`src/rtl/paddle_pkg.sv`:
```
// Shared types and playfield constants for the pong paddle input path.
// Owner encoding is also the arbiter's FSM state encoding.
package paddle_pkg;

  typedef enum logic [1:0] {
    OWN_IDLE = 2'b00,
    OWN_ENC  = 2'b01,
    OWN_BTN  = 2'b10
  } owner_t;

  localparam int V_RES   = 480;
  localparam int PAD_H   = 40;
  localparam int PAD_MAX = V_RES - PAD_H;

endpackage

```
`src/rtl/paddle_step_clamp.sv`:
```
// Moves a paddle position one step up or down, clamped to [0, MAX].
// The sum is formed one bit wider so a step past MAX cannot wrap.
module paddle_step_clamp #(
  parameter int CORDW = 10,
  parameter int MAX   = 440
) (
  input  logic [CORDW-1:0] pos,
  input  logic             dn,
  input  logic [CORDW-1:0] step,
  output logic [CORDW-1:0] nxt
);

  localparam logic [CORDW:0] MAX_W = (CORDW+1)'(MAX);

  logic [CORDW:0] sum;

  assign sum = {1'b0, pos} + {1'b0, step};

  always_comb begin
    nxt = pos;
    if (dn)
      nxt = (sum <= MAX_W) ? sum[CORDW-1:0] : MAX_W[CORDW-1:0];
    else
      nxt = (pos >= step) ? pos - step : '0;
  end

endmodule

```
`src/rtl/paddle_input_arb.sv`:
```
// Arbitrates encoder steps and push-buttons for the paddle y register.
// Ownership lapses after HOLD_FRAMES idle frames of the current owner.
module paddle_input_arb #(
  parameter int CORDW       = 10,
  parameter int V_RES       = paddle_pkg::V_RES,
  parameter int PAD_H       = paddle_pkg::PAD_H,
  parameter int ENC_SP      = 4,
  parameter int BTN_SP      = 2,
  parameter int HOLD_FRAMES = 30,
  parameter int START_POS   = (V_RES - PAD_H) / 2
) (
  input  logic             i_clk,
  input  logic             i_rst_n,
  input  logic             i_enc_up,
  input  logic             i_enc_dn,
  input  logic             i_btn_up,
  input  logic             i_btn_dn,
  input  logic             i_frame,
  output logic [CORDW-1:0] o_pos,
  output logic [1:0]       o_owner,
  output logic             o_moved
);

  import paddle_pkg::*;

  localparam int PMAX = V_RES - PAD_H;
  localparam int HW   = $clog2(HOLD_FRAMES + 1);
  localparam logic [HW-1:0] HOLD_LD = HW'(HOLD_FRAMES);

  owner_t           state;
  logic [HW-1:0]    hold;
  logic [CORDW-1:0] pos_q;
  logic             moved_q;

  logic             enc_req;
  logic             btn_req;
  logic             take_enc;
  logic             take_btn;
  logic             mv;
  logic             dir_dn;
  logic [CORDW-1:0] step;
  logic [CORDW-1:0] nxt;

  // Both directions at once cancel out and count as no activity.
  assign enc_req = i_enc_up ^ i_enc_dn;
  assign btn_req = i_btn_up ^ i_btn_dn;

  always_comb begin
    take_enc = 1'b0;
    take_btn = 1'b0;
    case (state)
      OWN_IDLE: begin
        take_enc = enc_req;
        take_btn = !enc_req && btn_req && i_frame;
      end
      OWN_ENC: take_enc = enc_req;
      OWN_BTN: take_btn = btn_req && i_frame;
      default: ;
    endcase
  end

  assign mv     = take_enc | take_btn;
  assign dir_dn = take_enc ? i_enc_dn : i_btn_dn;
  assign step   = take_enc ? CORDW'(ENC_SP) : CORDW'(BTN_SP);

  paddle_step_clamp #(
    .CORDW (CORDW),
    .MAX   (PMAX)
  ) u_clamp (
    .pos  (pos_q),
    .dn   (dir_dn),
    .step (step),
    .nxt  (nxt)
  );

  always_ff @(posedge i_clk) begin
    if (!i_rst_n) begin
      state   <= OWN_IDLE;
      pos_q   <= CORDW'(START_POS);
      hold    <= '0;
      moved_q <= 1'b0;
    end else begin
      moved_q <= 1'b0;
      if (mv) begin
        pos_q   <= nxt;
        moved_q <= (nxt != pos_q);
        hold    <= HOLD_LD;
        state   <= take_enc ? OWN_ENC : OWN_BTN;
      end else if (i_frame && state != OWN_IDLE) begin
        if (hold <= HW'(1)) begin
          hold  <= '0;
          state <= OWN_IDLE;
        end else begin
          hold <= hold - HW'(1);
        end
      end
    end
  end

  assign o_pos   = pos_q;
  assign o_owner = state;
  assign o_moved = moved_q;

endmodule

```
`config.mk`:
```
export PLATFORM = ihp-sg13g2
export DESIGN_NAME = paddle_input_arb
export DESIGN_NICKNAME = d
export VERILOG_FILES = /design/src/rtl/paddle_pkg.sv /design/src/rtl/paddle_step_clamp.sv /design/src/rtl/paddle_input_arb.sv
export SDC_FILE = /design/constraint.sdc
export NUM_CORES = 1
export LEC_CHECK = 0
export ABC_CLOCK_PERIOD_IN_PS = 2400
export BUFFER_PORTS_ARGS = -buffer_cell sg13g2_buf_2
export CAP_MARGIN = 20
export CELL_PAD_IN_SITES_DETAIL_PLACEMENT = 0
export CELL_PAD_IN_SITES_GLOBAL_PLACEMENT = 1
export CORE_MARGIN = 20
export CORE_UTILIZATION = 45
export CTS_CLUSTER_DIAMETER = 100
export DETAILED_ROUTE_END_ITERATION = 10
export PLACE_DENSITY_LB_ADDON = 0.05
export SYNTH_ARGS = -nofsm -noshare
export SYNTH_HDL_FRONTEND = slang
export SYNTH_SLANG_ARGS = --single-unit
export TNS_END_PERCENT = 20
```
`constraint.sdc`:
```
create_clock -name i_clk -period 2.4 [get_ports i_clk]
set_input_delay 0.48 -clock i_clk [delete_from_list [all_inputs] [get_ports i_clk]]
set_output_delay 0.48 -clock i_clk [all_outputs]
set_load 0.01 [all_outputs]
```
==> results.md, run 1 <==
- Status: finished, final reports clean
- 1st-iter DRT viols: 150
- Final setup viols: 0
- Final Non-Filler Cells: 253
- Critical Path End Type: flip-flop
- Worst Hold End: o_pos[0]
- Clock slew at reported path FFs: 0.04 ns
- Final hold violations: 0
- Crit-path max FO: 6
- Routed wire length: 5.75 mm
- PwrDens: 275 nW/um^2
- Die W: 117 um
- Crit share post-route: 0.829
- CTS H-tree lvls: 2
- Share of cells above drive strength 1: 0.107
- Antenna violations before repair: 0
- Post-Synthesis Cells: 206
- Total power: 0.835 mW
- Clk buf depth: 2
- Worst-Skew Late Latency: 0.19 ns
- Initial core utilization: 0.488
- Via/cell ratio: 6.38
- Synth warn: 1
- Post-CTS sizing: 0
- Grt ovf: 0
- Kind of critical path: primary input to flip-flop
- RR Endpoint: o_moved
- Final min period: 1.99 ns
- DR WL Metal4: 216 um
- Layout Skew: 0.00423 ns
- Residual DRC count: 0
- Routed length on Metal2: 2.96 mm
- Metal3 Wirelength: 2.57 mm
- Largest net degree at the start of global routing: 9
- Diodes inserted: 0
- Area added between synthesis and finish: 12.9%
- Sequential area share after synthesis: 0.328
- Worst Path Arrival: 2.04 ns
- Finished Core Util: 0.551
- Fin nets: 260
- Synth Register Bits: 18
- Type of origin of the critical path: primary input
- TritonRoute pass-1 iters: 4
- Max_cap viols: 0
- Postcts setup bufs: 0
- Slew headroom: 0.847
- Buffers on Ports: 19
- Final hold slack: 0.306 ns
- Mapped Avg Cell Area: 13.1 um^2
- Leak Pwr: 160 nW
- Worst setup path startpoint: i_enc_dn
- CTS tree: done
- Detail Route Antenna Nets: 0
- Via count: 1613
- CTS Buf Count: 5
- Min-delay worst type: flip-flop to flip-flop
- I/O pin total: 20
- DIE AREA: 13800 um^2
- WP data required: 2.45 ns
- Synth cell types: 29
- WHS Path Cells: 2
- Worst Tran Pin Value: 0.384 ns
- Peak supply drop: 3.47 mV
- Hpwl dp: 4.43 mm
- GRT Overall Usage: 0.0577
- Vias in the first global route: 1556
- Worst reg2reg startpoint: o_pos[3]
- Tap cells: 0
- R2r setup slk: 0.52 ns
- Worst hold path startpoint: o_pos[0]
- Pins over their fanout limit: 0
- Root Driver: buf_4
- Die Y: 117 um
- RSZ-0062 raised after global routing: false
- Final number of max-transition violations: 0
- First-pass GRT wire length: 9.12 mm
- Sink Count: 18
- Fillcell total: 349
- FF-to-FF path depth: 8
- Aggregate negative setup slack: 0 ns
- Placed cells: 246
- Gp weighted congestion: 0.492
- Core ar.: 5520 um^2
- # rows: 19
- DR top layer: Metal4
- Area of the multi-input gates: 1600 um^2
- Post-synth design cell area: 2690 um^2
- Wire per inst: 22.7 um
- Hold_buf cts: 0
- Max Fclk: 0.503 GHz
- Register Area: 882 um^2
==> where the power goes <==
group	internal [mW]	switching [mW]	total, mW
clock network	0.0791	0.0741	0.153
registers	0.433	0.0214	0.454
logic	0.0913	0.136	0.227
total	0.603	0.232	0.835
==> state kept, by name (all words and copies together) (netlist names) <==
signal   flops
hold         5
o_pos       10
o_owner      2
o_moved      1
==> layer usage <==
metal	up-vias	GRT usage
Metal5	-	0
Metal4	0	0.00103
Metal3	58	0.0925
Metal2	738	0.144
Metal1	817	-
==> kinds of logic (layout without fill, tap and decap cells) <==
logic type,after synthesis,count (layout),share of synthesized area
AO/OA/AOI/OAI,66,66,0.244
XOR/XNOR,6,6,0.0323
buffers and inverters,23,53,0.0762
flip-flops,18,18,0.328
multiplexers,4,4,0.0270
other,1,18,0.00270
AND/OR/NAND/NOR,88,88,0.290
==> cells in the mapped netlist <==
cell	n	area [um^2]
a21o_1	4	50.8
a21oi_1	19	172
a221oi_1	6	87.1
a22oi_1	6	65.1
and2_1	3	27.2
buf_1	6	43.5
buf_16	1	45.4
buf_2	3	27.2
buf_8	1	23.6
dfrbpq_1	18	882
inv_1	12	65.3
mux2_1	4	72.6
nand2_1	13	94.3
nand2_2	1	10.9
nand2b_1	10	90.7
nand3_1	10	90.7
nand3b_1	4	50.8
nor2_1	23	167
nor2b_1	5	45.4
nor2b_2	1	12.7
nor3_1	9	81.6
nor4_1	6	65.3
nor4_2	1	21.8
o21ai_1	31	281
or2_1	1	9.07
or4_1	1	14.5
tiehi	1	7.26
xnor2_1	2	29.0
xor2_1	4	58.1
==> per-stage QoR <==
stage | worst slack (ns) | instance area (um^2)
floorplan | 0.571 | 2820
global placement | 0.374 | 2960
detailed placement | 0.258 | 2960
CTS | 0.442 | 3040
global route | 0.306 | 3040
finish | 0.411 | 3040
==> how the worst max path moves through the flow <==
stage	to	slack (ns)	depth (start not counted)
2_1_floorplan	o_moved	0.57	8
3_3_place_gp	o_moved	0.37	9
3_5_place_dp	o_moved	0.26	9
4_1_cts	o_moved	0.44	9
5_1_grt	o_moved	0.31	9
6_report	o_moved	0.41	9
==> area by class of cell <==
| type | instances | share of cell area |
|---|---|---|
| sequential | 18 | 0.290 |
| multi-input combinational | 164 | 0.526 |
| clock buffer | 5 | 0.0239 |
| inverter | 12 | 0.0215 |
| clock inverter | 2 | 0.00358 |
| timing repair buffer | 34 | 0.0925 |
| tie | 18 | 0.0430 |
==> critical path, cell delays in order <==
cell and delay (ns):
buf_2 0.09, xnor2_1 0.12, o21ai_1 0.27, nand3_1 0.18, a221oi_1 0.38, nor2b_2 0.14
mux2_1 0.16, nor4_2 0.12, a221oi_1 0.09
==> cells in the final DEF (no fill, tap or decap) <==
| cell type | count |
|---|---|
| or2_1 | 1 |
| nor4_1 | 6 |
| xor2_1 | 4 |
| nand2_1 | 13 |
| o21ai_1 | 31 |
| tiehi | 18 |
| dfrbpq_1 | 18 |
| inv_1 | 14 |
| and2_1 | 3 |
| a221oi_1 | 6 |
| a22oi_1 | 6 |
| or4_1 | 1 |
| nor4_2 | 1 |
| a21o_1 | 4 |
| buf_2 | 19 |
| nor2b_1 | 5 |
| buf_4 | 5 |
| a21oi_1 | 19 |
| mux2_1 | 4 |
| xnor2_1 | 2 |
| nor3_1 | 9 |
| nor2_1 | 23 |
| buf_1 | 15 |
| nor2b_2 | 1 |
| nand3_1 | 10 |
| nand2b_1 | 10 |
| nand3b_1 | 4 |
| nand2_2 | 1 |
Note: power is estimated with default switching activity, not from simulation.
==> inputs of run 2 (changes only) <==
--- a/config.mk
+++ b/config.mk
@@ -5,13 +5,14 @@
 export SDC_FILE = /design/constraint.sdc
 export NUM_CORES = 1
 export LEC_CHECK = 0
-export ABC_CLOCK_PERIOD_IN_PS = 2400
+export ABC_AREA = 1
+export ABC_CLOCK_PERIOD_IN_PS = 1700
 export BUFFER_PORTS_ARGS = -buffer_cell sg13g2_buf_2
 export CAP_MARGIN = 20
 export CELL_PAD_IN_SITES_DETAIL_PLACEMENT = 0
 export CELL_PAD_IN_SITES_GLOBAL_PLACEMENT = 1
 export CORE_MARGIN = 20
-export CORE_UTILIZATION = 45
+export CORE_UTILIZATION = 40
 export CTS_CLUSTER_DIAMETER = 100
 export DETAILED_ROUTE_END_ITERATION = 10
 export PLACE_DENSITY_LB_ADDON = 0.05
==> constraint.sdc (replaced) <==
create_clock -name i_clk -period 1.7 [get_ports i_clk]
set_input_delay 0.34 -clock i_clk [delete_from_list [all_inputs] [get_ports i_clk]]
set_output_delay 0.34 -clock i_clk [all_outputs]
set_load 0.01 [all_outputs]
==> run 2 against run 1 <==
Core utilization is 3.6 points higher. Design area increased by 16%. Die area increased by 4.1%. Synthesized cell count grew 3.9%. Critical path type unchanged.
==> results.md, run 2 <==
- WP data required: 1.78 ns (was 2.45 ns)
- Mapped Avg Cell Area: 11.9 um^2 (was 13.1 um^2)
- I/O pin total: 20 (unchanged)
- Fin nets: 325 (was 260)
- First-pass GRT wire length: 9.27 mm (was 9.12 mm)
- Total power: 1.33 mW (was 0.835 mW)
- Final number of max-transition violations: 0 (unchanged)
- Hold_buf cts: 0 (unchanged)
- Synth area leaders: dfrbpq_1, nand2_1, nor2_1 (was dfrbpq_1, o21ai_1, a21oi_1)
- Combinational family with the most area after synthesis: simple AND/OR/NAND/NOR gates (unchanged)
- Most common cell after layout, fill and taps aside: buf_1 (was o21ai_1)
- CTS tree: done (unchanged)
- P_sw: 0.397 mW (was 0.232 mW)
- Antenna violations before repair: 0 (unchanged)
- Clock network fraction of total power: 0.165 (was 0.184)
- Largest register FFs: 10 (unchanged)
- Kind of critical path: primary input to flip-flop (unchanged)
- Final hold violations: 0 (unchanged)
- Largest area contributor in the netlist: dfrbpq_1 (unchanged)
- Pins over their fanout limit: 0 (unchanged)
- Residual DRC count: 0 (unchanged)
- RSZ-0062 raised after global routing: true (was false)
- Routed length on Metal2: 3.07 mm (was 2.96 mm)
- Multiplexer area fraction after synthesis: 0 (was 0.0270)
- Synth warn: 1 (unchanged)
- Detail Route Antenna Nets: 0 (unchanged)
- Worst Tran Pin Value: 0.195 ns (was 0.384 ns)
- Metal3 Wirelength: 2.68 mm (was 2.57 mm)
- Switch share: 0.299 (was 0.277)
- Final hold slack: 0.307 ns (was 0.306 ns)
- Gate power share: 0.349 (was 0.272)
- Max Fclk: 0.590 GHz
- DR top layer: Metal4 (unchanged)
- Layout Skew: 0.00247 ns (was 0.00423 ns)
- Die W: 120 um (was 117 um)
- Share of cells above drive strength 1: 0.214 (was 0.107)
- CTS Buf Count: 5 (unchanged)
- Routed wire length: 5.86 mm (was 5.75 mm)
- Critical path's largest stage delay: 0.18 ns (was 0.38 ns)
- Clock slew at reported path FFs: 0.04 ns (about the same)
- Peak supply drop: 4.62 mV (was 3.47 mV)
- Synth Flop Type: dfrbpq_1 (unchanged)
- Crit-path max FO: 4 (was 6)
- Critical Path End Type: flip-flop (unchanged)
- Final setup viols: 0 (unchanged)
- Post-synthesis simple-gate area fraction: 0.403 (was 0.290)
- Worst Path Buf+Inv: 4 (was 1)
- CTS H-tree lvls: 2 (unchanged)
- Top-count cell post-synth: nand2_1 (was o21ai_1)
- PwrDens: 378 nW/um^2 (was 275 nW/um^2)
- Gp weighted congestion: 0.508 (was 0.492)
- Hpwl dp: 4.65 mm (was 4.43 mm)
- Slew headroom: 0.922 (was 0.847)
- Sequential area share after synthesis: 0.347 (was 0.328)
- Status: finished, final reports clean (unchanged)
- Buffers on Ports: 19 (unchanged)
- Post-synthesis compound-gate area fraction: 0.128 (was 0.244)
- GRT Overall Usage: 0.0582 (was 0.0577)
- Sink Count: 18 (unchanged)
- TritonRoute pass-1 iters: 4 (unchanged)
- Worst Path Arrival: 1.77 ns (was 2.04 ns)
- Sequential Power Share: 0.485 (was 0.544)
- Leak Pwr: 167 nW (was 160 nW)
- Critical path's slowest cell: nand4_1 (was a221oi_1)
- Core ar.: 5990 um^2 (was 5520 um^2)
- Initial core utilization: 0.425 (was 0.488)
- Die Y: 120 um (was 117 um)
- Diodes inserted: 0 (unchanged)
- Max_cap viols: 0 (unchanged)
- Final min period: 1.70 ns
- Post-Synthesis Cells: 214 (was 206)
- Post-synth design cell area: 2540 um^2 (was 2690 um^2)
- Min-delay worst type: flip-flop to flip-flop (unchanged)
- Top Family by Delay on Critical Path: simple AND/OR/NAND/NOR gates (was compound AO/OA/AOI/OAI gates)
- Via/cell ratio: 5.13 (was 6.38)
- Root Driver: buf_4 (unchanged)
- DIE AREA: 14300 um^2 (was 13800 um^2)
- Most frequent cells in the layout: buf_1, nand2_1, inv_1 (was o21ai_1, nor2_1, a21oi_1, buf_2)
- Tap cells: 0 (unchanged)
- 1st-iter DRT viols: 51 (was 150)
- Synth cell types: 23 (was 29)
- Wire per inst: 18.4 um (was 22.7 um)
- Area added between synthesis and finish: 38.3% (was 12.9%)
- Crit path cell chain: buf_16 -> a21oi_2 -> nand2_2 -> nand2_2 -> nand4_1 -> buf_2 -> nor3_2 -> nand4_1 -> buf_4 -> buf_1 -> nand3_1 -> nand2_1 -> nor2_2 -> xnor2_1 -> nand2_1 -> nor2_2 -> a21oi_2 (was buf_2 -> xnor2_1 -> o21ai_1 -> nand3_1 -> a221oi_1 -> nor2b_2 -> mux2_1 -> nor4_2 -> a221oi_1)
- Largest net degree at the start of global routing: 9 (unchanged)
- Cell internal pwr: 0.931 mW (was 0.603 mW)
- Via count: 1631 (was 1613)
- Worst-Skew Late Latency: 0.19 ns (about the same)
- # rows: 20 (was 19)
- Synth top area share: 0.347 (was 0.328)
- Clk buf depth: 2 (unchanged)
- Crit share post-route: 0.997
- Commonest cells post-synth: nand2_1, inv_1, nor2_1 (was o21ai_1, nor2_1, a21oi_1)
- Grt ovf: 0 (unchanged)
- XOR/XNOR share of the synthesized area: 0.0571 (was 0.0323)
- DR WL Metal4: 114 um (was 216 um)
- Vias in the first global route: 1643 (was 1556)
- Synth Register Bits: 18 (unchanged)
- Fillcell total: 368 (was 349)
- Type of origin of the critical path: primary input (unchanged)
-- run 2: cell count changes after synthesis, sizes merged, moves of 4 or more --
| cell | before | now |
|---|---|---|
| a221oi | 6 | 0 |
| nor3 | 9 | 4 |
| inv | 12 | 29 |
| o21ai | 31 | 10 |
| xnor2 | 2 | 8 |
| nand4 | 0 | 6 |
| nor4 | 7 | 1 |
| nand3 | 10 | 16 |
| nand2 | 14 | 61 |
| buf | 11 | 0 |
| nand3b | 4 | 0 |
| a21o | 4 | 0 |
| mux2 | 4 | 0 |
| nand2b | 10 | 4 |
-- run 2: cells by family (layout without fill, tap and decap cells) --
logic type | count (synthesis) | count (layout)
XOR/XNOR | 10 | 10
AO/OA/AOI/OAI | 33 | 33
buffers and inverters | 29 | 116
other | 1 | 18
AND/OR/NAND/NOR | 123 | 123
flip-flops | 18 | 18
-- run 2: final cells by class --
type | instances | area (um^2) | area share
repair buffers | 80 | 702 | 0.200
flip-flops and latches | 18 | 884 | 0.251
multi-input cells | 166 | 1550 | 0.441
inverters | 29 | 163 | 0.0465
clock inverters | 2 | 10.9 | 0.00310
tie cells | 18 | 131 | 0.0372
clock buffers | 5 | 72.6 | 0.0207
-- run 2: worst min-delay path: stages, from the launching register on --
cell	delay (ns)
dfrbpq_1	0.19
nand2_1	0.04
o21ai_1	0.05
-- run 2: path summary, 6_finish.rpt --
path / from / to / slack (ns) / depth (start not counted)
max: i_enc_up / o_moved / 0.005 / 17
min: hold[4] / hold[4] / 0.31 / 2
max reg2reg: o_owner[1] / o_moved / 0.03 / 16
min reg2reg: hold[4] / hold[4] / 0.31 / 2
-- run 2: timing repair --
action                     in CTS  in global routing
setup buffers                   0                  6
setup endpoints to repair       0                  5
gates resized for setup         0                 24
-- run 2: metrics by stage --
step	utilization	setup TNS [ns]	instances	area (um^2)	setup slack, ns
finish	0.587	0	318	3510	0.00490
global route	0.587	-0.155	318	3510	-0.0776
floorplan	-	-0.0628	231	2670	-0.0628
CTS	0.560	0	313	3350	0.0126
detailed placement	0.546	-0.475	306	3270	-0.187
global placement	0.546	-0.499	306	3270	-0.191
-- run 2: layer usage --
| layer | vias up | GRT usage |
|---|---|---|
| Metal1 | 897 | - |
| Metal2 | 709 | 0.135 |
| Metal3 | 25 | 0.101 |
| Metal4 | 0 | 0.00101 |
| Metal5 | - | 0 |
-- run 2: power groups by stage --
stage	combinational (mW)	sequential (mW)	clock [mW]
after global placement	0.424	0.650	0
final	0.464	0.644	0.220
after global routing	0.520	0.648	0.245
after detailed placement	0.425	0.650	0
after floorplan	0.246	0.659	0
after CTS	0.428	0.644	0.228
==> inputs of run 3 (changes only) <==
--- a/config.mk
+++ b/config.mk
@@ -15,6 +15,7 @@
 export CORE_UTILIZATION = 40
 export CTS_CLUSTER_DIAMETER = 100
 export DETAILED_ROUTE_END_ITERATION = 10
+export MAX_ROUTING_LAYER = Metal4
 export PLACE_DENSITY_LB_ADDON = 0.05
 export SYNTH_ARGS = -nofsm -noshare
 export SYNTH_HDL_FRONTEND = slang
==> run 3 against run 2 <==
Register-to-register slack about the same. Critical endpoint unchanged. Largest cell class unchanged. Routed wire length up 0.19%. Cell count unchanged. Design area unchanged. Die area unchanged. Sequential power about the same. Critical path depth unchanged. Worst hold slack about the same. First-iteration DRC count up 16%. Sequential share of layout area unchanged. Total power about the same. Clock-buffer cell count unchanged.
==> results.md, run 3 (synthesis results as in run 2) <==
- Max_cap viols: 0 (unchanged)
- DIE AREA: 14300 um^2 (unchanged)
- CTS H-tree lvls: 2 (unchanged)
- Hpwl dp: 4.65 mm (unchanged)
- Leak Pwr: 167 nW (unchanged)
- Worst-Skew Late Latency: 0.19 ns (about the same)
- Fin nets: 325 (unchanged)
- Max Fclk: 0.592 GHz (was 0.590 GHz)
- Residual DRC count: 0 (unchanged)
- Metal3 Wirelength: 2.68 mm (about the same)
- Layout Skew: 0.00443 ns (was 0.00247 ns)
- Final hold violations: 0 (unchanged)
- Gp weighted congestion: 0.629 (was 0.508)
- Sink Count: 18 (unchanged)
- Largest register FFs: 10 (unchanged)
- Slew headroom: 0.924 (was 0.922)
- Largest net degree at the start of global routing: 9 (unchanged)
- Critical path's slowest cell: nand4_1 (unchanged)
- GRT Overall Usage: 0.0811 (was 0.0582)
- Grt ovf: 0 (unchanged)
- Area added between synthesis and finish: 38.3% (unchanged)
- Worst Path Arrival: 1.77 ns (about the same)
- Antenna violations before repair: 0 (unchanged)
- Design Area, Final: 3510 um^2 (unchanged)
- Core ar.: 5990 um^2 (unchanged)
- Critical path's largest stage delay: 0.18 ns (about the same)
- Via count: 1628 (was 1631)
- Share of cells above drive strength 1: 0.214 (unchanged)
- Crit path cell chain: buf_16 -> a21oi_2 -> nand2_2 -> nand2_2 -> nand4_1 -> buf_2 -> nor3_2 -> nand4_1 -> buf_4 -> buf_1 -> nand3_1 -> nand2_1 -> nor2_2 -> xnor2_1 -> nand2_1 -> nor2_2 -> a21oi_2 (unchanged)
- WP data required: 1.78 ns (about the same)
- CTS tree: done (unchanged)
- Routed length on Metal2: 3.09 mm (was 3.07 mm)
- Most common cell after layout, fill and taps aside: buf_1 (unchanged)
- Placed cell area: 3270 um^2 (unchanged)
- Routed wire length: 5.87 mm (was 5.86 mm)
- PwrDens: 377 nW/um^2 (was 378 nW/um^2)
- Wire per inst: 18.5 um (was 18.4 um)
- Detail Route Antenna Nets: 0 (unchanged)
- Kind of critical path: primary input to flip-flop (unchanged)
- Status: finished, final reports clean (unchanged)
- Buffers on Ports: 19 (unchanged)
- Worst Tran Pin Value: 0.190 ns (was 0.195 ns)
- Critical Path End Type: flip-flop (unchanged)
- Die W: 120 um (unchanged)
- Top Family by Delay on Critical Path: simple AND/OR/NAND/NOR gates (unchanged)
- CTS Buf Count: 5 (unchanged)
- Pins over their fanout limit: 0 (unchanged)
- Crit share post-route: 0.993 (was 0.997)
- RSZ-0062 raised after global routing: true (unchanged)
- Die Y: 120 um (unchanged)
- Hold_buf cts: 0 (unchanged)
- Min-delay worst type: flip-flop to flip-flop (unchanged)
- Most frequent cells in the layout: buf_1, nand2_1, inv_1 (unchanged)
- Initial core utilization: 0.425 (unchanged)
- Vias in the first global route: 1655 (was 1643)
- Final setup viols: 0 (unchanged)
- Type of origin of the critical path: primary input (unchanged)
- Via/cell ratio: 5.12 (was 5.13)
- Diodes inserted: 0 (unchanged)
- TritonRoute pass-1 iters: 4 (unchanged)
- I/O pin total: 20 (unchanged)
- Final hold slack: 0.307 ns (about the same)
- First-pass GRT wire length: 9.26 mm (was 9.27 mm)
- Peak supply drop: 4.65 mV (was 4.62 mV)
- Final number of max-transition violations: 0 (unchanged)
- Clock slew at reported path FFs: 0.04 ns (about the same)
- # rows: 20 (unchanged)
- Final min period: 1.69 ns (was 1.70 ns)
- Worst Path Buf+Inv: 4 (unchanged)
- Root Driver: buf_4 (unchanged)
- Clk buf depth: 2 (unchanged)
- Crit-path max FO: 4 (unchanged)
- 1st-iter DRT viols: 59 (was 51)
- Tap cells: 0 (unchanged)
- DR WL Metal4: 101 um (was 114 um)
## run 3: cell counts in the layout (fill, tap and decap cells not counted)
Identical to the previous run, type by type.
## run 3: area by class of cell
cell class                 instances  area, um^2
fill                             368        2470
multi-input combinational        166        1550
sequential                        18         884
timing repair buffer              80         702
inverter                          29         163
tie                               18         131
clock buffer                       5        72.6
clock inverter                     2        10.9
## run 3: through the flow
step / power [mW] / std cells / TNS (ns) / worst slack (ns) / util
floorplan: 0.906 / 231 / -0.0628 / -0.0628 / -
global placement: 1.07 / 306 / -0.499 / -0.191 / 0.546
detailed placement: 1.08 / 306 / -0.475 / -0.187 / 0.546
CTS: 1.30 / 313 / 0 / 0.0126 / 0.560
global route: 1.41 / 318 / -0.155 / -0.0776 / 0.587
finish: 1.33 / 318 / 0 / 0.0113 / 0.587
## run 3: timing repair
item	4_1_cts	5_1_grt
endpoints found under the setup margin	0	5
setup buffers	0	6
endpoints found under the hold margin	0	0
resized for setup	0	24
## run 3: per-layer routing
metal | GRT usage | share of wire | up-vias
Metal1 | - | - | 898
Metal2 | 0.134 | 0.53 | 704
Metal5 | - | 0 | -
Metal4 | 0.00101 | 0.017 | 0
Metal3 | 0.101 | 0.46 | 26
## run 3: worst reg2reg max path, stage delays in order (launching register included)
cell and delay [ns]:
dfrbpq_2 0.19, a21oi_2 0.06, nand2_2 0.08, nand2_2 0.04, nand4_1 0.09, buf_2 0.11, nor3_2 0.13, nand4_1 0.18
buf_4 0.13, buf_1 0.07, nand3_1 0.04, nand2_1 0.06, nor2_2 0.07, xnor2_1 0.10, nand2_1 0.09, nor2_2 0.06
a21oi_2 0.05
## run 3: final timing paths
check	start	endpoint	slack, ns	depth (start not counted)
max	i_enc_up	o_moved	0.01	17
min	hold[4]	hold[4]	0.31	2
max reg2reg	o_owner[1]	o_moved	0.04	16
min reg2reg	hold[4]	hold[4]	0.31	2
## run 3: where the power goes
group	switching [mW]	total [mW]	internal, mW
Combinational	0.262	0.464	0.201
Clock	0.107	0.219	0.112
Sequential	0.0265	0.644	0.618
